`src/rtl/bound_stream_reducer.sv`:
```
// Streaming bound reducer: folds a valid/ready stream of signed constraint candidates
// into the tightest [lower, upper] interval for one variable and offers it on a result port.
module bound_stream_reducer #(
   parameter int WIDTH   = 8,
   parameter int COUNT_W = 4
) (
   input  logic               clk,
   input  logic               reset,
   input  logic               start,
   input  logic               cand_valid,
   output logic               cand_ready,
   input  logic [WIDTH-1:0]   cand_value,
   input  logic               cand_activation,
   input  logic               cand_sign,
   input  logic               cand_last,
   output logic [WIDTH:0]     lower_bound,
   output logic               lower_valid,
   output logic [WIDTH:0]     upper_bound,
   output logic               upper_valid,
   output logic               infeasible,
   output logic [COUNT_W-1:0] cand_count,
   output logic               out_valid,
   input  logic               out_ready,
   output logic               busy,
   output logic [1:0]         state_dbg
);

   // Handshakes: a transfer happens on a rising edge where valid and ready are both 1;
   // a producer holding valid keeps its payload stable until that edge, and ready
   // never depends combinationally on valid (both ready and out_valid are flops).

   typedef enum logic [1:0] {
      S_IDLE  = 2'd0,
      S_ACCUM = 2'd1,
      S_DONE  = 2'd2
   } state_t;

   state_t state;

   logic                accept;
   logic signed [WIDTH:0] cand_ext;
   logic signed [WIDTH:0] cand_neg;
   logic signed [WIDTH:0] lower_s;
   logic signed [WIDTH:0] upper_s;
   logic                lower_take;
   logic                upper_take;

   assign accept   = cand_valid & cand_ready;
   // One extra bit so negating the most negative candidate stays exact.
   assign cand_ext = {cand_value[WIDTH-1], cand_value};
   assign cand_neg = -cand_ext;
   assign lower_s  = lower_bound;
   assign upper_s  = upper_bound;

   // Strict compares: an equal candidate leaves the bound untouched.
   assign lower_take = cand_activation & cand_sign &
                       (~lower_valid | (cand_neg > lower_s));
   assign upper_take = cand_activation & ~cand_sign &
                       (~upper_valid | (cand_ext < upper_s));

   assign infeasible = lower_valid & upper_valid & (lower_s > upper_s);
   assign busy       = (state != S_IDLE);
   assign state_dbg  = state;

   always_ff @(posedge clk) begin
      if (reset) begin
         state       <= S_IDLE;
         lower_bound <= '0;
         lower_valid <= 1'b0;
         upper_bound <= '0;
         upper_valid <= 1'b0;
         cand_count  <= '0;
         cand_ready  <= 1'b0;
         out_valid   <= 1'b0;
      end else begin
         case (state)
            S_IDLE: begin
               if (start) begin
                  state       <= S_ACCUM;
                  cand_ready  <= 1'b1;
                  lower_bound <= '0;
                  lower_valid <= 1'b0;
                  upper_bound <= '0;
                  upper_valid <= 1'b0;
                  cand_count  <= '0;
               end
            end

            S_ACCUM: begin
               if (accept) begin
                  if (cand_count != {COUNT_W{1'b1}}) begin
                     cand_count <= cand_count + 1'b1;
                  end
                  if (lower_take) begin
                     lower_bound <= cand_neg;
                  end
                  if (cand_activation & cand_sign) begin
                     lower_valid <= 1'b1;
                  end
                  if (upper_take) begin
                     upper_bound <= cand_ext;
                  end
                  if (cand_activation & ~cand_sign) begin
                     upper_valid <= 1'b1;
                  end
                  if (cand_last) begin
                     state      <= S_DONE;
                     cand_ready <= 1'b0;
                     out_valid  <= 1'b1;
                  end
               end
            end

            S_DONE: begin
               if (out_ready) begin
                  state     <= S_IDLE;
                  out_valid <= 1'b0;
               end
            end

            default: begin
               state      <= S_IDLE;
               cand_ready <= 1'b0;
               out_valid  <= 1'b0;
            end
         endcase
      end
   end

endmodule

```
`config.mk`:
```
export PLATFORM = ihp-sg13g2
export DESIGN_NAME = bound_stream_reducer
export DESIGN_NICKNAME = d
export VERILOG_FILES = /design/src/rtl/bound_stream_reducer.sv
export SDC_FILE = /design/constraint.sdc
export NUM_CORES = 1
export LEC_CHECK = 0
export BUFFER_PORTS_ARGS = -buffer_cell sg13g2_buf_4
export CAP_MARGIN = 5
export CORE_UTILIZATION = 60
export CTS_CLUSTER_DIAMETER = 60
export CTS_CLUSTER_SIZE = 8
export DETAILED_ROUTE_END_ITERATION = 10
export PLACE_DENSITY_LB_ADDON = 0.25
export SETUP_SLACK_MARGIN = 0.05
export SYNTH_ARGS = -nofsm -noshare
export SYNTH_HDL_FRONTEND = slang
export SYNTH_SLANG_ARGS = --single-unit
```
`constraint.sdc`:
```
create_clock -name clk -period 3.7 [get_ports clk]
set_input_delay 0.185 -clock clk [delete_from_list [all_inputs] [get_ports clk]]
set_output_delay 0.185 -clock clk [all_outputs]
set_load 0.005 [all_outputs]
```
==> results of run 1 <==
worst max-delay path by stage:
stage | from | endpoint | cells past startpoint
after floorplan | cand_value[1] | lower_bound[2] | 10
after global placement | cand_value[0] | lower_bound[2] | 10
after detailed placement | cand_value[0] | lower_bound[5] | 10
after CTS | state_dbg[0] | lower_bound[4] | 10
after global routing | state_dbg[0] | lower_bound[4] | 10
final | state_dbg[0] | lower_bound[4] | 10
layout make-up:
cell class / count / area (um^2) / share of cell area, %
tie cells: 27 / 196.0 / 4.594
clock inverters: 1 / 5.443 / 0.1276
inverters: 31 / 168.7 / 3.956
clock buffers: 5 / 72.58 / 1.701
flip-flops and latches: 27 / 1323 / 31.01
repair buffers: 50 / 689.5 / 16.16
multi-input cells: 183 / 1811 / 42.45
cells by family (layout without fill, tap and decap cells):
group,count (synthesis),after routing,synth area share (%)
simple gates,104,104,26.71
flops,27,27,38.64
xor+xnor,4,4,1.696
other cells,1,27,0.2120
buf+inv,36,87,8.268
compound gates,75,75,24.48
synth_stat cells, drive strengths merged:
cell and n:
inv 31, nor2 31, dfrbpq 27, a21o 24, nor3 20, o21ai 18, a21oi 17, nand2 15
a221oi 10, nand3 7, nor2b 7, a22oi 6, and2 6, nand2b 6, buf 5, nor4 4
xnor2 4, or2 3, nand4 2, and4 1, or3 1, or4 1, tiehi 1
where the power goes:
part           internal, mW  switching (mW)
Combinational        0.0275          0.0357
Clock                0.0508          0.0579
Sequential            0.400         0.00480
layer usage:
metal,track usage [%],routed length (um),vias to the layer above
Metal3,12.61,2887,55
Metal5,0,0,-
Metal4,0,229,0
Metal2,20.65,3737,848
Metal1,-,-,1005
sequential cells by signal, summed over array words and instances (netlist names):
register and cells:
state_dbg 2, upper_valid 1, cand_ready 1, cand_count 4, upper_bound 8, lower_valid 1, out_valid 1, lower_bound 9
through the flow:
stage | power [mW] | hold slack, ns | worst slack (ns) | cell area, um^2 | util, %
3_5_place_dp | 0.4719 | 0.2953 | 2.011 | 4188 | 77.87
6_report | 0.5772 | 0.1349 | 2.014 | 4266 | 79.32
3_3_place_gp | 0.4700 | 0.2985 | 2.057 | 4188 | 77.87
4_1_cts | 0.5784 | 0.1269 | 2.023 | 4266 | 79.32
5_1_grt | 0.5965 | 0.1198 | 1.827 | 4266 | 79.32
2_1_floorplan | 0.4459 | 0.2835 | 2.293 | 3612 | -
==> impl_metrics.ini, run 1 <==
[run_status]
status = finished clean

[floorplan]
die_area_mm2 = 0.01222
fp.dieW_um = 110.5
core-area_mm2 = 0.005378
ioPinCount = 46
rows = 19
die_height_um = 110.5
initial_core_util_pct = 63.66
n_tap_cell = 0

[route]
via_count = 1908
routed_wl_um = 6854
drtIter0Drc = 96
wl_per_cell_um = 21.15
vias_per_cell = 5.889
firstDrtPassIters = 4
drc = 0
antenna_left = 0

[power]
leakage_nw = 89.39
pwr_density_cell_mw_per_mm2 = 135.3
ir_drop_v = 0.001179

[clock_tree]
ctsResizeCount = 0
cts.sinks = 27
cts_hold_buffers = 0
cts_root_buf = buf_4
clkTransAtPathRegs_ns = 0.05
cts_tree = done
cts_inserted_buffers = 5
htreeDepth = 2
ctsLongestPathBuffers = 2
cts_setup_buffers = 0
insertion_delay_ns = 0.19

[global_routing]
grt_usage_pct = 8.062
grt_max_degree = 9
grt_pass1_wl_um = 11220
antenna_found_initial = 0
grt-ovfl-total = 0
first_global_vias = 1959

[sta]
drv_slew = 0
finalCritPeriodShare_pct = 45.57
finalClockSkew_ns = 0.002634
setup_violations = 0
finalCriticalPeriod_ns = 1.686
rsz0062_at_grt = false
relSlewSlack_pct = 86.83
worst_pin_slew_ns = 0.3303
drv_fanout = 0
hold_viol = 0
tns_ns = 0
max_freq_mhz = 593.1

[finish]
fillers = 265
layout_common_cells = 50 x buf_4, 32 x inv_1, 31 x nor2_1
stdcell_count = 324
synthToLayoutAreaGrowth_pct = 24.59
antenna_cells = 0
drive_gt1_share_pct = 16.67
fin_nets = 341
layout_commonest_cell = buf_4

[worst_setup_path]
start_kind = flip-flop
slowest_stage = dfrbpq_1
crit_buf_inv = 3
critPathTopFamily = compound AO/OA/AOI/OAI gates
cp.arrival_ns = 1.77
crit_required_ns = 3.78
reg2reg_depth = 10
r2r_end = lower_bound[4]
reg2reg_from = state_dbg[0]
reg2reg_setup_slack_ns = 2.01
worst-path-max-fanout = 8
cp-end-kind = flip-flop
crit_chain = inv_1 > nor2_1 > buf_1 > nand2_1 > a221oi_1 > o21ai_1 > o21ai_1 > buf_1 > nor2_1 > a21o_1
max_stage_delay_ns = 0.26
path_class = flip-flop to flip-flop

[placement]
dp_hpwl_um = 5589
port_buffers = 45
dp.cells = 318
gp_congestion = 0.4725

[synth]
yosysTopAreaCell = dfrbpq_1
ys_seq_area_share_pct = 38.64
synth_area_leaders = dfrbpq_1 39%, a21o_1 8.9%, nor2_1 6.6%
ys_types = 29
yosysTopAreaCellShare_pct = 38.64
synth_warnings = 1
postSynthCellCount = 247
ys_seq_elements = 27
syn_area_per_cell_um2 = 13.86
syn_area_mm2 = 0.003424

[job]
drv_cap = 0

[min_path]
hold_path_depth = 2
min_from = reset
min_to = cand_count[0]
min_path_type = input pin to flip-flop
(Power assumes the default switching activity.)
==> run 2: changes to the inputs <==
- CORE_UTILIZATION: 60 -> 50
- clock period: 3.7 -> 1.5 ns (I/O delays scaled with it)
==> run 2 against run 1 <==
Compared with the run above: core utilization down 11 points; clock skew up 0.0068 ns; worst setup slack worse by 1.9 ns; flip-flop and latch count unchanged; combinational power rose to 2.6 times the previous value; clock-buffer cell count unchanged; power up 150%; final cell count up 5.6%.
==> impl_metrics.ini, run 2 (synthesis gave the netlist of run 1 again) <==
[finish]
synthToLayoutAreaGrowth_pct = 30.63
fillers = 356
stdcell_count = 342
drive_gt1_share_pct = 21.05
fin_nets = 359
top_register = lower_bound
largest_reg_flops = 9
final_area_mm2 = 0.004473
layout_common_cells = 51 x buf_4, 32 x inv_1, 30 x nor2_1
top_regs = lower_bound: 9 flops, upper_bound: 8 flops, cand_count: 4 flops
layout_commonest_cell = buf_4
antenna_cells = 0

[clock_tree]
cts_tree = done
cts.sinks = 27
insertion_delay_ns = 0.20
cts_root_buf = buf_4
ctsLongestPathBuffers = 2
cts_inserted_buffers = 5
htreeDepth = 2
clkTransAtPathRegs_ns = 0.05

[route]
routed_wl_um = 7117
antenna_left = 0
drtIter0Drc = 83
firstDrtPassIters = 4
vias_per_cell = 5.804
via_count = 1985
drc = 0
wl_per_cell_um = 20.81

[power]
pwr_density_cell_mw_per_mm2 = 321.8
ir_drop_v = 0.004488
p_int_mw = 1.186
switching_share_pct = 17.59
finalPower_mw = 1.439
p_seq_share_pct = 69.3
leakage_nw = 149.8
power.switching_mw = 0.2533
clock_power_share_pct = 19.4
pwr-share-comb_pct = 11.3

[worst_setup_path]
crit_required_ns = 1.58
reg2reg_from = lower_bound[2]
slowest_stage = dfrbpq_2
max_stage_delay_ns = 0.20
cp-end-kind = flip-flop
crit_chain = a21o_1 > a221oi_1 > a21o_1 > a22oi_1 > o21ai_1 > or2_1 > a21oi_2 > a21o_1
critPathTopFamily = compound AO/OA/AOI/OAI gates
r2r_end = lower_bound[0]
cp.arrival_ns = 1.50
crit_top_cell = a21o_1
reg2reg_depth = 8
start_kind = flip-flop
crit_buf_inv = 0
reg2reg_setup_slack_ns = 0.09
worst-path-max-fanout = 8
path_class = flip-flop to flip-flop

[sta]
finalCritPeriodShare_pct = 94.23
max_freq_mhz = 707.5
tns_ns = 0
worst_pin_slew_ns = 0.2425
drv_slew = 0
relSlewSlack_pct = 90.33
finalCriticalPeriod_ns = 1.414
rsz0062_at_grt = true
drv_fanout = 0
setup_violations = 0
hold_viol = 0
finalClockSkew_ns = 0.009442
whs_ns = 0.02982

[global_routing]
antenna_found_initial = 0
metal3_usage_pct = 11.05
grt_busiest_layer = Metal2
grt-ovfl-total = 0
use_metal2_pct = 18.66
grt_usage_pct = 7.187
grt_pass1_wl_um = 11460
first_global_vias = 1966
use_metal4_pct = 0
grt_max_degree = 9

[floorplan]
n_tap_cell = 0
die_area_mm2 = 0.01387
die_height_um = 117.8
fp.dieW_um = 117.8
ioPinCount = 46
rows = 21
core-area_mm2 = 0.006516
initial_core_util_pct = 52.55

[min_path]
min_from = reset
hold_path_depth = 2
min_to = cand_count[0]
min_path_type = input pin to flip-flop

[placement]
post_dp_cell_area_mm2 = 0.004322
dp.cells = 334
gp_congestion = 0.4844
dp_hpwl_um = 5815
port_buffers = 45

[job]
drv_cap = 0

[run_status]
status = finished clean
==> run 2: layout make-up <==
type	instances	area (um^2)	area share [%]
Multi-Input combinational cell	183	1843	41.22
Sequential cell	27	1332	29.78
Timing Repair Buffer	68	854.6	19.11
Tie cell	27	196.0	4.381
Inverter	31	168.7	3.773
Clock buffer	5	72.58	1.623
Clock inverter	1	5.443	0.1217
==> run 2: metrics by stage <==
stage	setup WS (ns)	util [%]
after CTS	0.05878	67.56
after global placement	0.002442	66.33
after floorplan	0.2031	-
final	0.08650	68.64
after detailed placement	-0.03887	66.33
after global routing	-0.01143	68.64
==> run 2: routing by layer <==
layer   up-vias  part of all wire, %  routed length, um
Metal1     1047                    -                  -
Metal4        0                  3.0                217
Metal3       49                   43               3076
Metal2      889                   54               3822
Metal5        -                    0                  0
==> run 2: timing repair <==
action,CTS,global route
setup endpoints to repair,8,17
gates resized for setup,1,16
setup buffers,0,2
hold buffers,0,0
pin swaps,6,22
==> run 2: worst max path at each step <==
stage / startpoint / cells after the start / endpoint
CTS: lower_bound[5] / 9 / lower_bound[0]
finish: lower_bound[2] / 8 / lower_bound[0]
floorplan: cand_value[1] / 10 / lower_bound[2]
detailed placement: cand_value[0] / 10 / lower_bound[0]
global route: lower_bound[2] / 8 / lower_bound[0]
global placement: cand_value[0] / 11 / lower_bound[2]
==> run 2: power groups by stage <==
stage | sequential (mW) | combinational, mW | clock [mW]
after floorplan | 1.01 | 0.0902 | 0
after detailed placement | 1.01 | 0.157 | 0
after CTS | 0.997 | 0.157 | 0.291
after global placement | 1.01 | 0.155 | 0
final | 0.998 | 0.162 | 0.279
after global routing | 0.998 | 0.180 | 0.316
==> run 2: worst register-to-register path, stage by stage (launching register included) <==
cell	delay [ns]
dfrbpq_2	0.20
a21o_1	0.11
a221oi_1	0.17
a21o_1	0.15
a22oi_1	0.11
o21ai_1	0.15
or2_1	0.13
a21oi_2	0.14
a21o_1	0.15
==> run 3: changes to the inputs <==
- RECOVER_POWER: default -> 50
==> run 3 against run 2 <==
Compared with the run above: largest cell class unchanged; clock-buffer cell count unchanged; die area unchanged; critical path depth did not move; global-route usage unchanged; worst hold slack better by 0.0028 ns; via count is 0.55% higher; largest power group unchanged; critical endpoint unchanged.
==> impl_metrics.ini, run 3 (synthesis gave the netlist of run 1 again) <==
[run_status]
status = finished clean

[clock_tree]
cts.sinks = 27
ctsLongestPathBuffers = 2
htreeDepth = 2
cts_tree = done
insertion_delay_ns = 0.20
cts_inserted_buffers = 5
cts_root_buf = buf_4
clkTransAtPathRegs_ns = 0.05

[worst_setup_path]
crit_chain = a21o_1 > a221oi_1 > a21o_1 > a22oi_1 > o21ai_1 > or2_1 > a21oi_2 > a21o_1
critPathTopFamily = compound AO/OA/AOI/OAI gates
r2r_end = lower_bound[0]
cp_num_cells = 8
crit_required_ns = 1.58
start_kind = flip-flop
reg2reg_from = lower_bound[2]
slowest_stage = dfrbpq_2
reg2reg_setup_slack_ns = 0.08
worst-path-max-fanout = 8
max_stage_delay_ns = 0.20
path_class = flip-flop to flip-flop
cp.arrival_ns = 1.50
cp-end-kind = flip-flop
crit_top_cell = a21o_1
crit_buf_inv = 0
reg2reg_depth = 8

[placement]
port_buffers = 45
pre_cts_ws_ns = -0.03887
post_dp_cell_area_mm2 = 0.004322
gp_congestion = 0.4844
dp.cells = 334
dp_hpwl_um = 5815

[sta]
drv_fanout = 0
finalCriticalPeriod_ns = 1.418
timing.final.ws_setup_ns = 0.08205
finalClockSkew_ns = 0.008698
rsz0062_at_grt = true
setup_violations = 0
finalCritPeriodShare_pct = 94.53
relSlewSlack_pct = 90.30
worst_pin_slew_ns = 0.2433
hold_viol = 0
drv_slew = 0
max_freq_mhz = 705.2

[finish]
largest_reg_flops = 9
fillers = 359
layout_common_cells = 33 x buf_4, 32 x inv_1, 30 x nor2_1
final_area_mm2 = 0.004467
seqCellArea_mm2 = 0.001332
drive_gt1_share_pct = 14.91
antenna_cells = 0
multiInputGateArea_mm2 = 0.001843
top_register = lower_bound
top_regs = lower_bound: 9 flops, upper_bound: 8 flops, cand_count: 4 flops
fin_nets = 359
layout_commonest_cell = buf_4
stdcell_count = 342
synthToLayoutAreaGrowth_pct = 30.47

[power]
power.switching_mw = 0.2529
pwr_density_cell_mw_per_mm2 = 321.7
pwr-share-comb_pct = 11.2
switching_share_pct = 17.59
leakage_nw = 146.3
clock_power_share_pct = 19.5
finalPower_mw = 1.437
ir_drop_v = 0.005686
p_int_mw = 1.184
p_seq_share_pct = 69.4

[floorplan]
die_area_mm2 = 0.01387
initial_core_util_pct = 52.55
fp.dieW_um = 117.8
n_tap_cell = 0
core-area_mm2 = 0.006516
rows = 21
ioPinCount = 46
die_height_um = 117.8

[route]
drc = 0
firstDrtPassIters = 4
vias_per_cell = 5.836
wl_per_cell_um = 20.92
drtIter0Drc = 83
via_count = 1996
routed_wl_um = 7156
antenna_left = 0

[job]
drv_cap = 0

[global_routing]
grt_pass1_wl_um = 11460
grt_usage_pct = 7.187
first_global_vias = 1966
grt-ovfl-total = 0
grt_max_degree = 9
antenna_found_initial = 0

[min_path]
hold_path_depth = 2
min_to = cand_count[0]
min_from = reset
min_path_type = input pin to flip-flop
-- run 3: cell types whose count changed in the layout (fill, tap and decap cells not counted) --
cell           change
dlygate4sd2_1     +18
buf_4             -18
buf_2              -3
buf_1              +3
-- run 3: metal layers --
metal   share of wire [%]  global-route usage, %  routed length, um
Metal2                 53                  18.66               3806
Metal3                 44                  11.05               3116
Metal4                3.1                      0                223
Metal5               0.13                      0                  9
-- run 3: cell type report --
class                           count  area share (%)
Inverter                           31           3.777
Clock buffer                        5           1.625
Clock inverter                      1          0.1219
Tie cell                           27           4.387
Sequential cell                    27           29.81
Timing Repair Buffer               68           19.01
Multi-Input combinational cell    183           41.27
-- run 3: power groups by stage --
| stage | clock, mW | sequential (mW) | combinational [mW] |
|---|---|---|---|
| floorplan | 0 | 1.01 | 0.0902 |
| global placement | 0 | 1.01 | 0.155 |
| detailed placement | 0 | 1.01 | 0.157 |
| CTS | 0.291 | 0.997 | 0.157 |
| global route | 0.316 | 0.997 | 0.179 |
| finish | 0.280 | 0.997 | 0.161 |
-- run 3: worst max path at each step --
stage / start / end / slack (ns)
after floorplan: cand_value[1] / lower_bound[2] / 0.20
after global placement: cand_value[0] / lower_bound[2] / 0.002
after detailed placement: cand_value[0] / lower_bound[0] / -0.04
after CTS: lower_bound[5] / lower_bound[0] / 0.06
after global routing: lower_bound[2] / lower_bound[0] / -0.01
final: lower_bound[2] / lower_bound[0] / 0.08
-- run 3: stage by stage --
step / hold slack (ns) / util, % / setup TNS (ns)
after CTS: 0.02158 / 67.56 / 0
final: 0.03267 / 68.56 / 0
after detailed placement: 0.2322 / 66.33 / -0.2491
after floorplan: 0.1880 / - / 0
after global routing: 0.01584 / 68.56 / -0.02084
after global placement: 0.2322 / 66.33 / 0
-- run 3: repair_timing --
action,CTS,global route
endpoints found under the setup margin,8,17
pin swaps,6,22
hold buffers,0,0
gates resized for setup,1,16
setup buffers,0,2
endpoints found under the hold margin,0,0
